[config.mk]
export PLATFORM = asap7
export DESIGN_NAME = uart_tx_arbiter
export DESIGN_NICKNAME = d
export VERILOG_FILES = /design/src/rtl/uart_tx_arbiter.sv
export SDC_FILE = /design/constraint.sdc
export NUM_CORES = 1
export LEC_CHECK = 0
export ABC_AREA = 1
export BUFFER_PORTS_ARGS = -buffer_cell BUFx4_ASAP7_75t_R
export CAP_MARGIN = 40
export CORE_ASPECT_RATIO = 0.5
export CORE_UTILIZATION = 51
export CORNER = BC
export DETAILED_ROUTE_END_ITERATION = 8
export PLACE_DENSITY = 0.82
export SETUP_SLACK_MARGIN = 15.0
export SYNTH_ARGS = -nofsm -noshare
export SYNTH_HDL_FRONTEND = slang
export SYNTH_SLANG_ARGS = --single-unit
[constraint.sdc]
# times in ps, capacitances in fF
create_clock -name clk -period 250 [get_ports clk]
set_input_delay 12.5 -clock clk [delete_from_list [all_inputs] [get_ports clk]]
set_output_delay 12.5 -clock clk [all_outputs]
set_load 5 [all_outputs]
[src/rtl/uart_tx_arbiter.sv]
// uart_tx_arbiter
//   Packet-level round-robin arbiter sharing one serial_transmitter byte FIFO
//   between NUM_REQ requesters. A granted requester keeps the FIFO until the
//   byte flagged `last` is accepted, or until MAX_BURST bytes have gone in.
//
// Ports
//   clk        system clock
//   srst       synchronous active-high reset
//   req_valid  per-requester byte valid
//   req_data   packed request bytes, requester i on [8*i+:8]
//   req_last   per-requester end-of-packet flag, qualified by acceptance
//   req_ready  per-requester accept strobe (combinational)
//   tx_wr_en   write strobe into the transmitter FIFO (combinational)
//   tx_din     byte written into the transmitter FIFO (combinational)
//   tx_full    transmitter FIFO full
//   grant      one-hot current owner, zero when idle (registered)
//   burst_cut  one-cycle pulse when a grant ends on the burst limit (registered)
//
// state | meaning
// ------+---------------------------------------------------------------
// IDLE  | no owner; round-robin pick among req_valid, nothing accepted
// OWN   | owner = last_idx; its bytes pass to the FIFO while not full

module uart_tx_arbiter #(
    parameter int NUM_REQ   = 4,
    parameter int MAX_BURST = 64
) (
    input  logic                   clk,
    input  logic                   srst,
    input  logic [NUM_REQ-1:0]     req_valid,
    input  logic [8*NUM_REQ-1:0]   req_data,
    input  logic [NUM_REQ-1:0]     req_last,
    output logic [NUM_REQ-1:0]     req_ready,
    output logic                   tx_wr_en,
    output logic [7:0]             tx_din,
    input  logic                   tx_full,
    output logic [NUM_REQ-1:0]     grant,
    output logic                   burst_cut
);

    localparam int         IDX_W     = $clog2(NUM_REQ);
    localparam logic [7:0] BURST_LIM = 8'(MAX_BURST);

    typedef enum logic {IDLE, OWN} state_t;

    state_t               state, state_n;
    logic [NUM_REQ-1:0]   grant_n;
    logic [IDX_W-1:0]     last_idx, last_idx_n;
    logic [IDX_W-1:0]     win_idx, cand;
    logic [7:0]           cnt, cnt_n;
    logic                 burst_cut_n;
    logic                 own_valid, own_last, accept;
    logic [7:0]           own_data;

    // Owner lanes are selected with the one-hot grant, so no index decode
    // sits in the write path.
    always_comb begin
        own_data = '0;
        for (int i = 0; i < NUM_REQ; i++) begin
            if (grant[i]) own_data = req_data[8*i +: 8];
        end
    end

    assign own_valid = |(req_valid & grant);
    assign own_last  = |(req_last & grant);
    assign accept    = (state == OWN) && own_valid && !tx_full && !srst;

    // Scan last_idx+NUM_REQ down to last_idx+1 so the closest valid index
    // after the previous winner is the one left standing.
    always_comb begin
        win_idx = last_idx;
        cand    = '0;
        for (int k = NUM_REQ; k >= 1; k--) begin
            cand = IDX_W'((int'(last_idx) + k) % NUM_REQ);
            if (req_valid[cand]) win_idx = cand;
        end
    end

    always_comb begin
        req_ready = '0;
        tx_wr_en  = 1'b0;
        tx_din    = '0;
        if (!srst && state == OWN) begin
            req_ready = grant & {NUM_REQ{~tx_full}};
            tx_wr_en  = accept;
            tx_din    = own_data;
        end
    end

    always_comb begin
        state_n     = state;
        grant_n     = grant;
        last_idx_n  = last_idx;
        cnt_n       = cnt;
        burst_cut_n = 1'b0;
        case (state)
            IDLE: begin
                if (|req_valid) begin
                    state_n    = OWN;
                    grant_n    = NUM_REQ'(1) << win_idx;
                    last_idx_n = win_idx;
                    cnt_n      = '0;
                end
            end
            OWN: begin
                if (accept) begin
                    cnt_n = cnt + 8'd1;
                    // last wins over the limit: a packet ending exactly on
                    // the limit is a normal release.
                    if (own_last) begin
                        state_n = IDLE;
                        grant_n = '0;
                    end else if (cnt + 8'd1 == BURST_LIM) begin
                        state_n     = IDLE;
                        grant_n     = '0;
                        burst_cut_n = 1'b1;
                    end
                end
            end
            default: state_n = IDLE;
        endcase
    end

    always_ff @(posedge clk) begin
        if (srst) begin
            state     <= IDLE;
            grant     <= '0;
            last_idx  <= IDX_W'(NUM_REQ - 1);
            cnt       <= '0;
            burst_cut <= 1'b0;
        end else begin
            state     <= state_n;
            grant     <= grant_n;
            last_idx  <= last_idx_n;
            cnt       <= cnt_n;
            burst_cut <= burst_cut_n;
        end
    end

endmodule

==> reports/results.tsv, run 1 <==
metric	value	unit
finalSetupTns	0	ps
synth-compound-area-share	39.0	%
power_frac_seq	25.4	%
dp_slack	42.2	ps
cts_hold_buf	1	
grt_pass1_wl	800	µm
io_buffers	60	
initial_utilization	53.8	%
path_max_fanout	8	
power_frac_clock	12.1	%
hold_viol	0	
ys_seq_area_share	22.4	%
synth_fa_ha_area_share	0	%
first_iter_violations	46	
grt_pass1_vias	1696	
ys_ff_latch	16	
dr.pass1.iters	3	
cts_root_buffer	BUFx2	
grt_max_degree	11	
worstPathRequired	238	ps
die_h	6.52	µm
grt_usage	8.58	%
power.internal	280	µW
syn-cell-area	20.8	µm²
cts_tree	built	
insertion_delay	32	ps
irDropWorstVdd	0.00347	V
timing.hold.ws	1.38	ps
viasPerCell	6.65	
cts_buffer_depth	2	
synth_fp_nets	224	
fmax	4360	MHz
setup_viol	0	
cts_sinks	16	
synth_cells	181	
hp-class	in2reg	
end_kind	output port	
power.density	17000	nW/µm²
crit_type	reg2out	
die_w	11.0	µm
clk_pin_slew	21	ps
async_flop_share	0	%
final_antenna_net_count	0	
ioPinCount	61	
skew	1.90	ps
final_cell_mix	60 x BUFx4, 29 x OA21x2, 25 x INVx1, 16 x DFFHQNx1, 14 x NOR2x1	
synth_top_area_share	22.4	%
period_needed	230	ps
fin_crit_sh	91.8	%
timing.final.ws_setup	20.5	ps
grt_overflow	0	
use_m4	2.01	%
dieArea	72.0	µm²
cts_resized	0	
fillerInstances	225	
fin_nets	288	
m2_usage	19.8	%
p_leak	0.0186	µW
swShare	41.2	%
gp_congestion	0.572	
core	38.7	µm²
htree_levels	1	
area_delta_synth_final	34.4	%
slew_violations	0	
final_area	28.0	µm²
num_rows	16	
status	completed	
total_power	477	µW
worst_pin_slew	59.1	ps
power_frac_comb	62.5	%
drive_gt1_share	50.0	%
antennaDiodeCount	0	
post-dp-hpwl	423	µm
synth.distinct_cells	30	
wl	496	µm
ys_warn_count	1	
rsz0062_at_grt	no	
synth_comb_area_leader	compound AO/OA/AOI/OAI gates	
synth.area.top_cells	DFFHQNx1 22%, OA21x2 14%, NOR2x1 5.9%	
arrival	217	ps
synth-xor-area-share	3.85	%
vias	1835	
maxCapViolations	0	
placed_cell_area	27.6	µm²
startpoint_type	flip-flop	
top_usage_layer	M2	
synthFlopType	DFFHQNx1	
synth-simple-area-share	24.2	%
switchingPower	196	µW
yosysTopAreaCell	DFFHQNx1	
relSlewSlack	81.5	%
wl_per_cell	1.80	µm
global_route.usage.m3	17.2	%
drcViolationCount	0	
avgSynthCellArea	0.115	µm²
cts_buffers	3	
cts_setup_buffers	0	
final_common_cell	BUFx4	
==> cell families after synthesis <==
kind of cell / Yosys count
flops: 16
xor+xnor: 5
buf+inv: 37
compound gates: 73
simple gates: 50
==> worst paths after layout <==
| check | start | end | slack (ps) | cells after the start |
|---|---|---|---|---|
| setup / recovery | grant[1]$_SDFFE_PP0P_ | tx_din[3] | 20 | 6 |
| hold / removal | req_last[3] | burst_cut$_SDFF_PP0_ | 1 | 3 |
| setup reg to reg | state$_SDFF_PP0_ | grant[2]$_SDFFE_PP0P_ | 44 | 7 |
| hold reg to reg | cnt[4]$_SDFFE_PP0P_ | cnt[4]$_SDFFE_PP0P_ | 47 | 1 |
==> layer usage <==
layer  up-vias  wire (µm)
M4          39         47
M1         744          -
M7           -          0
M2         941        194
M6           0          0
M3         111        229
M5           0         25
==> synthesized netlist by cell type, types with 2 or more instances <==
master    count
NAND2x1      13
INVx1        25
NAND3x1       4
AND2x2        6
AND3x1        4
AO221x1       8
AOI22x1       4
NAND2x2       3
OA21x2       29
BUFx3         2
AO32x1        2
DFFHQNx1     16
AOI21x1      10
INVx2         2
BUFx6f        3
BUFx2         4
XOR2x2        4
OAI21x1       5
NOR2x1       14
AO21x1       13
==> final cells by class <==
class,instances,area [µm²],share of cell area [%]
inverters,28,1.30,4.63
well taps,32,0.933,3.33
flip-flops and latches,16,4.67,16.7
clock buffers,4,0.335,1.20
repair buffers,68,6.81,24.3
multi-input cells,128,14.0,49.9
==> critical path, stage by stage (launching register included) <==
cell and delay (ps):
DFFHQNx1 43, INVx1 28, NOR2x1 32, AO221x1 29, OA21x2 13, OA21x2 16, BUFx4 21
==> through the flow <==
| stage | instances | util, % |
|---|---|---|
| floorplan | 181 | - |
| global route | 276 | 72.3 |
| finish | 276 | 72.3 |
| CTS | 276 | 72.3 |
| global placement | 271 | 71.3 |
| detailed placement | 271 | 71.3 |
==> power groups by stage <==
stage / Sequential [µW] / Combinational [µW] / Clock (µW)
floorplan: 121 / 234 / 0
global placement: 125 / 293 / 0
detailed placement: 125 / 297 / 0
CTS: 121 / 297 / 58.5
global route: 121 / 308 / 60.8
finish: 121 / 298 / 57.8
==> registers in the layout, summed over array words and instances (netlist names) <==
| name | count |
|---|---|
| last_idx | 2 |
| grant | 4 |
| burst_cut | 1 |
| cnt | 8 |
| state | 1 |
No activity file was read; power rests on OpenSTA's default activity.
==> run 2, diff against run 1 <==
- BUFFER_PORTS_ARGS: -buffer_cell BUFx4_ASAP7_75t_R -> default
- CORE_UTILIZATION: 51 -> 60
- DONT_BUFFER_PORTS: default -> 1
- PLACE_DENSITY: 0.82 -> 0.78
- clock period: 250 -> 245 ps (I/O delays scaled with it)
==> run 2 against run 1 <==
  * Non-clock buffer count decreased by 51
  * Highest routed layer unchanged
  * Critical path type unchanged
  * Hold slack improved by 1.8 ps
  * Die area decreased by 11%
  * Clock power increased by 4.7%
  * Core utilization decreased by 5.0 points
==> reports/results.tsv, run 2 (same netlist as run 1, synthesis figures left out) <==
metric	value	unit	change
fillerInstances	197		-12%
rsz0062_at_grt	no		
end_kind	output port		
die_h	6.17	µm	-5.4%
final_antenna_net_count	0		unchanged
drive_gt1_share	37.3	%	-13 points
critPathMaxStageDelay	44	ps	about the same
area_delta_synth_final	8.12	%	
gp_congestion	0.546		-4.5%
final_cell_mix	29 x OA21x2, 25 x INVx1, 15 x DFFHQNx1, 14 x NOR2x1		
antennaDiodeCount	0		unchanged
wl_per_cell	1.91	µm	+6.1%
p_leak	0.0143	µW	-23%
fin_crit_sh	90.1	%	
relSlewSlack	83.1	%	+1.6 points
startpoint_type	flip-flop		
rr_startpoint	state$_SDFF_PP0_		
ioPinCount	61		unchanged
r2r_slack	30	ps	-14 ps
largest_register	cnt		
post-dp-hpwl	349	µm	-18%
viasPerCell	7.18		+8.0%
total_power	445	µW	-6.7%
dieArea	63.7	µm²	-11%
cts_buffers	3		unchanged
first_iter_violations	40		-13%
cts_root_buffer	BUFx2		
irDropWorstVdd	0.00363	V	+4.6%
multi_input_area	14.0	µm²	unchanged
wl	425	µm	-14%
setup.worst_path.start	grant[1]$_SDFFE_PP0P_		
post-route-util	67.3	%	-5.0 points
slew_violations	0		unchanged
htree_levels	1		unchanged
cp_cell_sequence	INVx1, BUFx3, NOR2x1, AO221x1, OA21x2, OA21x2		
core	33.5	µm²	-14%
num_rows	15		-1
initial_utilization	62.3	%	+8.5 points
worst_pin_slew	54.1	ps	-4.96 ps
crit_type	reg2out		
skew	2.96	ps	+1.06 ps
arrival	209	ps	-8 ps
finalSetupTns	0	ps	unchanged
grt_max_degree	13		+2
cts_setup_buffers	0		unchanged
path_common_cell	OA21x2		
setup_viol	0		unchanged
worstPathRequired	233	ps	-5 ps
cts_buffer_depth	2		unchanged
fin_nets	237		-18%
io_buffers	0		-100%
drcViolationCount	0		unchanged
hold_viol	0		unchanged
hp-start	srst		
dr.pass1.iters	3		unchanged
power.density	19700	nW/µm²	+16%
grt_pass1_wl	694	µm	-13%
cts_tree	built		
path_delay_family	compound AO/OA/AOI/OAI gates		
grt_usage	8.76	%	+0.18 points
final_common_cell	OA21x2		
fmax	4530	MHz	
top_regs	cnt x8, grant x4, last_idx x2		
grt_overflow	0		unchanged
clk_pin_slew	23	ps	+2 ps
final-seq-area	4.68	µm²	+0.31%
die_w	10.3	µm	-6.4%
dp_slack	33.3	ps	-8.95 ps
status	completed		
period_needed	221	ps	
slowest_stage	DFFHQNx1		
hp-class	in2reg		
timing.final.ws_setup	24.2	ps	+3.70 ps
insertion_delay	34	ps	+2 ps
grt_pass1_vias	1530		-9.8%
cts_sinks	16		unchanged
largest_reg_flops	8		unchanged
path_buf_inv	2		unchanged
maxCapViolations	0		unchanged
vias	1601		-13%
path_max_fanout	12		+4
==> run 2: cell count changes in the layout (fill, tap and decap cells not counted) <==
cell      delta
BUFx4       -60
BUFx2        +7
BUFx3        +2
DFFHQNx1     -1
DFFHQNx2     +1
==> run 2: layer usage <==
metal	GRT usage, %	routed length, µm
M4	3.27	63
M5	3.23	25
M2	19.7	157
M6	0	0
M7	0	0
M3	16.5	178
==> run 2: power breakdown <==
| group | internal, µW | switching, µW |
|---|---|---|
| logic | 114 | 144 |
| registers | 113 | 13.3 |
| clock network | 26.4 | 34.1 |
| total | 253 | 192 |
==> run 2: through the flow <==
step	instances	hold slack, ps	cell area, µm²
after floorplan	181	20.3	20.8
after global placement	211	8.10	21.6
after CTS	223	3.10	22.5
after global routing	223	3.07	22.5
final	223	3.14	22.5
after detailed placement	211	8.50	21.6
==> run 2: timing repair <==
item,CTS,global route
hold endpoints to repair,11,0
gates resized for setup,0,1
hold buffers,8,0
endpoints found under the setup margin,0,1
==> run 2: path summary, 6_finish.rpt <==
kind                            to  depth (start not counted)
max reg2reg  grant[3]$_SDFFE_PP0P_                          8
min reg2reg    cnt[0]$_SDFFE_PP0P_                          1
max                      tx_din[2]                          6
min          grant[1]$_SDFFE_PP0P_                          3
==> run 2: layout make-up <==
| type | instances | share of cell area (%) |
|---|---|---|
| inverter | 28 | 5.76 |
| multi-input combinational | 128 | 62.0 |
| clock buffer | 4 | 1.49 |
| timing repair buffer | 17 | 6.08 |
| tap | 30 | 3.88 |
| sequential | 16 | 20.8 |
==> run 2: worst register-to-register path: stages (launching register included) <==
cell and delay [ps]:
DFFHQNx1 59, NOR2x2 19, NAND2x2 17, AO21x1 34, NAND2x2 23, NAND2x2 24, NAND2x1 11, AOI21x1 9
BUFx2 14
==> run 3, diff against run 2 <==
- REMOVE_ABC_BUFFERS: default -> 1
==> run 3 against run 2 <==
  * Sequential share of layout area grew 0.057 points
  * Non-clock buffer count unchanged
  * Worst setup slack worse by 2.6 ps
  * Final cell count is 0.45% lower
  * Die area stayed put
  * Maximum frequency shrank 1.2%
  * Total power down 3.1%
  * Clock skew fell by 0.65 ps
  * Clock-buffer cell count fell by 1
  * Via count grew 1.6%
  * Final area down 0.58%
==> reports/results.tsv, run 3 (same netlist as run 1, synthesis figures left out) <==
metric	value	unit	change
path_delay_family	compound AO/OA/AOI/OAI gates		
power.internal	243	µW	-3.8%
relSlewSlack	76.0	%	-7.1 points
critPathMaxStageDelay	43	ps	about the same
crit_type	reg2out		
cp_cell_sequence	INVx1, BUFx3, NOR2x1, AO221x1, OA21x2, OA21x2		
maxCapViolations	0		unchanged
area_delta_synth_final	7.49	%	
power_frac_clock	10.9	%	-2.7 points
cts_setup_buffers	0		unchanged
cts_tree	built		
largest_reg_flops	8		unchanged
power_frac_comb	60.0	%	+1.9 points
m3_length	188	µm	+5.6%
startpoint_type	flip-flop		
wl	423	µm	-0.47%
first_iter_violations	23		-43%
arrival	211	ps	+3 ps
wl_m2	155	µm	-1.3%
dr.pass1.iters	4		+1
core	33.5	µm²	unchanged
drcViolationCount	0		unchanged
power_frac_seq	29.2	%	+0.9 points
insertion_delay	32	ps	-2 ps
clk_pin_slew	20	ps	-3 ps
cts_buffers	3		unchanged
cts_buffer_depth	2		unchanged
hp-class	in2reg		
path_buf_inv	2		unchanged
largest_register	cnt		
wl_per_cell	1.91	µm	about the same
num_rows	15		unchanged
final_common_cell	OA21x2		
grt_overflow	0		unchanged
power.density	19200	nW/µm²	-2.5%
die_h	6.17	µm	unchanged
worstPathRequired	233	ps	about the same
swShare	43.6	%	+0.42 points
die_w	10.3	µm	unchanged
grt_pass1_vias	1584		+3.5%
viasPerCell	7.32		+2.0%
switchingPower	188	µW	-2.1%
rsz0062_at_grt	no		
grt_pass1_wl	691	µm	-0.43%
p_leak	0.0142	µW	-0.81%
htree_levels	1		unchanged
final_antenna_net_count	0		unchanged
final_cell_mix	29 x OA21x2, 25 x INVx1, 16 x DFFHQNx1, 14 x NOR2x1		
top_regs	cnt x8, grant x4, last_idx x2		
gp_congestion	0.545		-0.27%
dieArea	63.7	µm²	unchanged
cts_root_buffer	BUFx2		
dp_cells	211		unchanged
skew	2.31	ps	-0.647 ps
path_common_cell	OA21x2		
dr.max_layer_used	M5		
finalSetupTns	0	ps	unchanged
fmax	4480	MHz	-1.2%
antennaDiodeCount	0		unchanged
setup_viol	0		unchanged
path_max_fanout	11		-1
vias	1626		+1.6%
grt_usage	8.56	%	-0.20 points
instances_no_fill	222		-0.45%
worst_pin_slew	76.7	ps	+22.6 ps
drive_gt1_share	36.5	%	-0.85 points
grt_max_degree	12		-1
status	completed		
period_needed	223	ps	+2.58 ps
cts_sinks	16		unchanged
slew_violations	0		unchanged
fin_nets	237		unchanged
post-dp-hpwl	352	µm	+1.0%
post-route-util	66.9	%	-0.39 points
wl_m4	56	µm	-11%
irDropWorstVdd	0.00366	V	+0.62%
io_buffers	0		unchanged
slowest_stage	DFFHQNx1		
hold_viol	0		unchanged
end_kind	output port		
ioPinCount	61		unchanged
initial_utilization	62.3	%	unchanged
fin_crit_sh	91.2	%	+1.1 points
==> run 3: power groups by stage <==
stage	logic, µW	registers (µW)	clock network (µW)
after floorplan	215	134	0
after global placement	249	129	0
after detailed placement	251	130	0
after CTS	258	126	47.6
after global routing	268	126	50.6
final	258	126	46.9
==> run 3: metrics by stage <==
step	total power (µW)	cell area, µm²	setup slack [ps]	hold WS (ps)
after floorplan	350	19.9	5.92	6.98
after global placement	378	21.6	37.8	8.13
after global routing	445	22.4	16.0	6.08
final	431	22.4	21.6	6.09
after detailed placement	380	21.6	32.3	8.26
after CTS	431	22.4	23.8	5.26
==> run 3: layout make-up <==
cell class | count | area, µm²
multi-input cells | 128 | 14.0
fillers | 196 | 11.1
flip-flops and latches | 16 | 4.67
repair buffers | 17 | 1.37
inverters | 28 | 1.30
well taps | 30 | 0.875
clock buffers | 3 | 0.219
==> run 3: repair_timing <==
item	4_1_cts	5_1_grt
hold endpoints to repair	11	0
hold buffers	8	0
resized for setup	0	0
==> run 3: per-layer routing <==
layer  vias to the layer above  global-route usage (%)
M7                           -                       0
M6                           0                       0
M5                           0                    2.49
M4                          37                    3.21
M3                          98                    17.1
M2                         850                    18.8
M1                         641                       -
==> run 3: worst register-to-register path, delay by kind of cell (launching register included) <==
family                 cells  stage delay, ps
AO/OA/AOI/OAI              3              40
XOR/XNOR                   1              32
buffers and inverters      1              15
flip-flops                 1              68
AND/OR/NAND/NOR            4              63
==> run 3: path summary, 6_finish.rpt <==
kind	end	from	cells past startpoint	slack, ps
max	tx_din[4]	grant[1]$_SDFFE_PP0P_	6	22
min	grant[3]$_SDFFE_PP0P_	srst	3	6
max reg2reg	grant[1]$_SDFFE_PP0P_	last_idx[0]$_SDFFE_PP1P_	9	22
min reg2reg	cnt[4]$_SDFFE_PP0P_	cnt[4]$_SDFFE_PP0P_	1	47
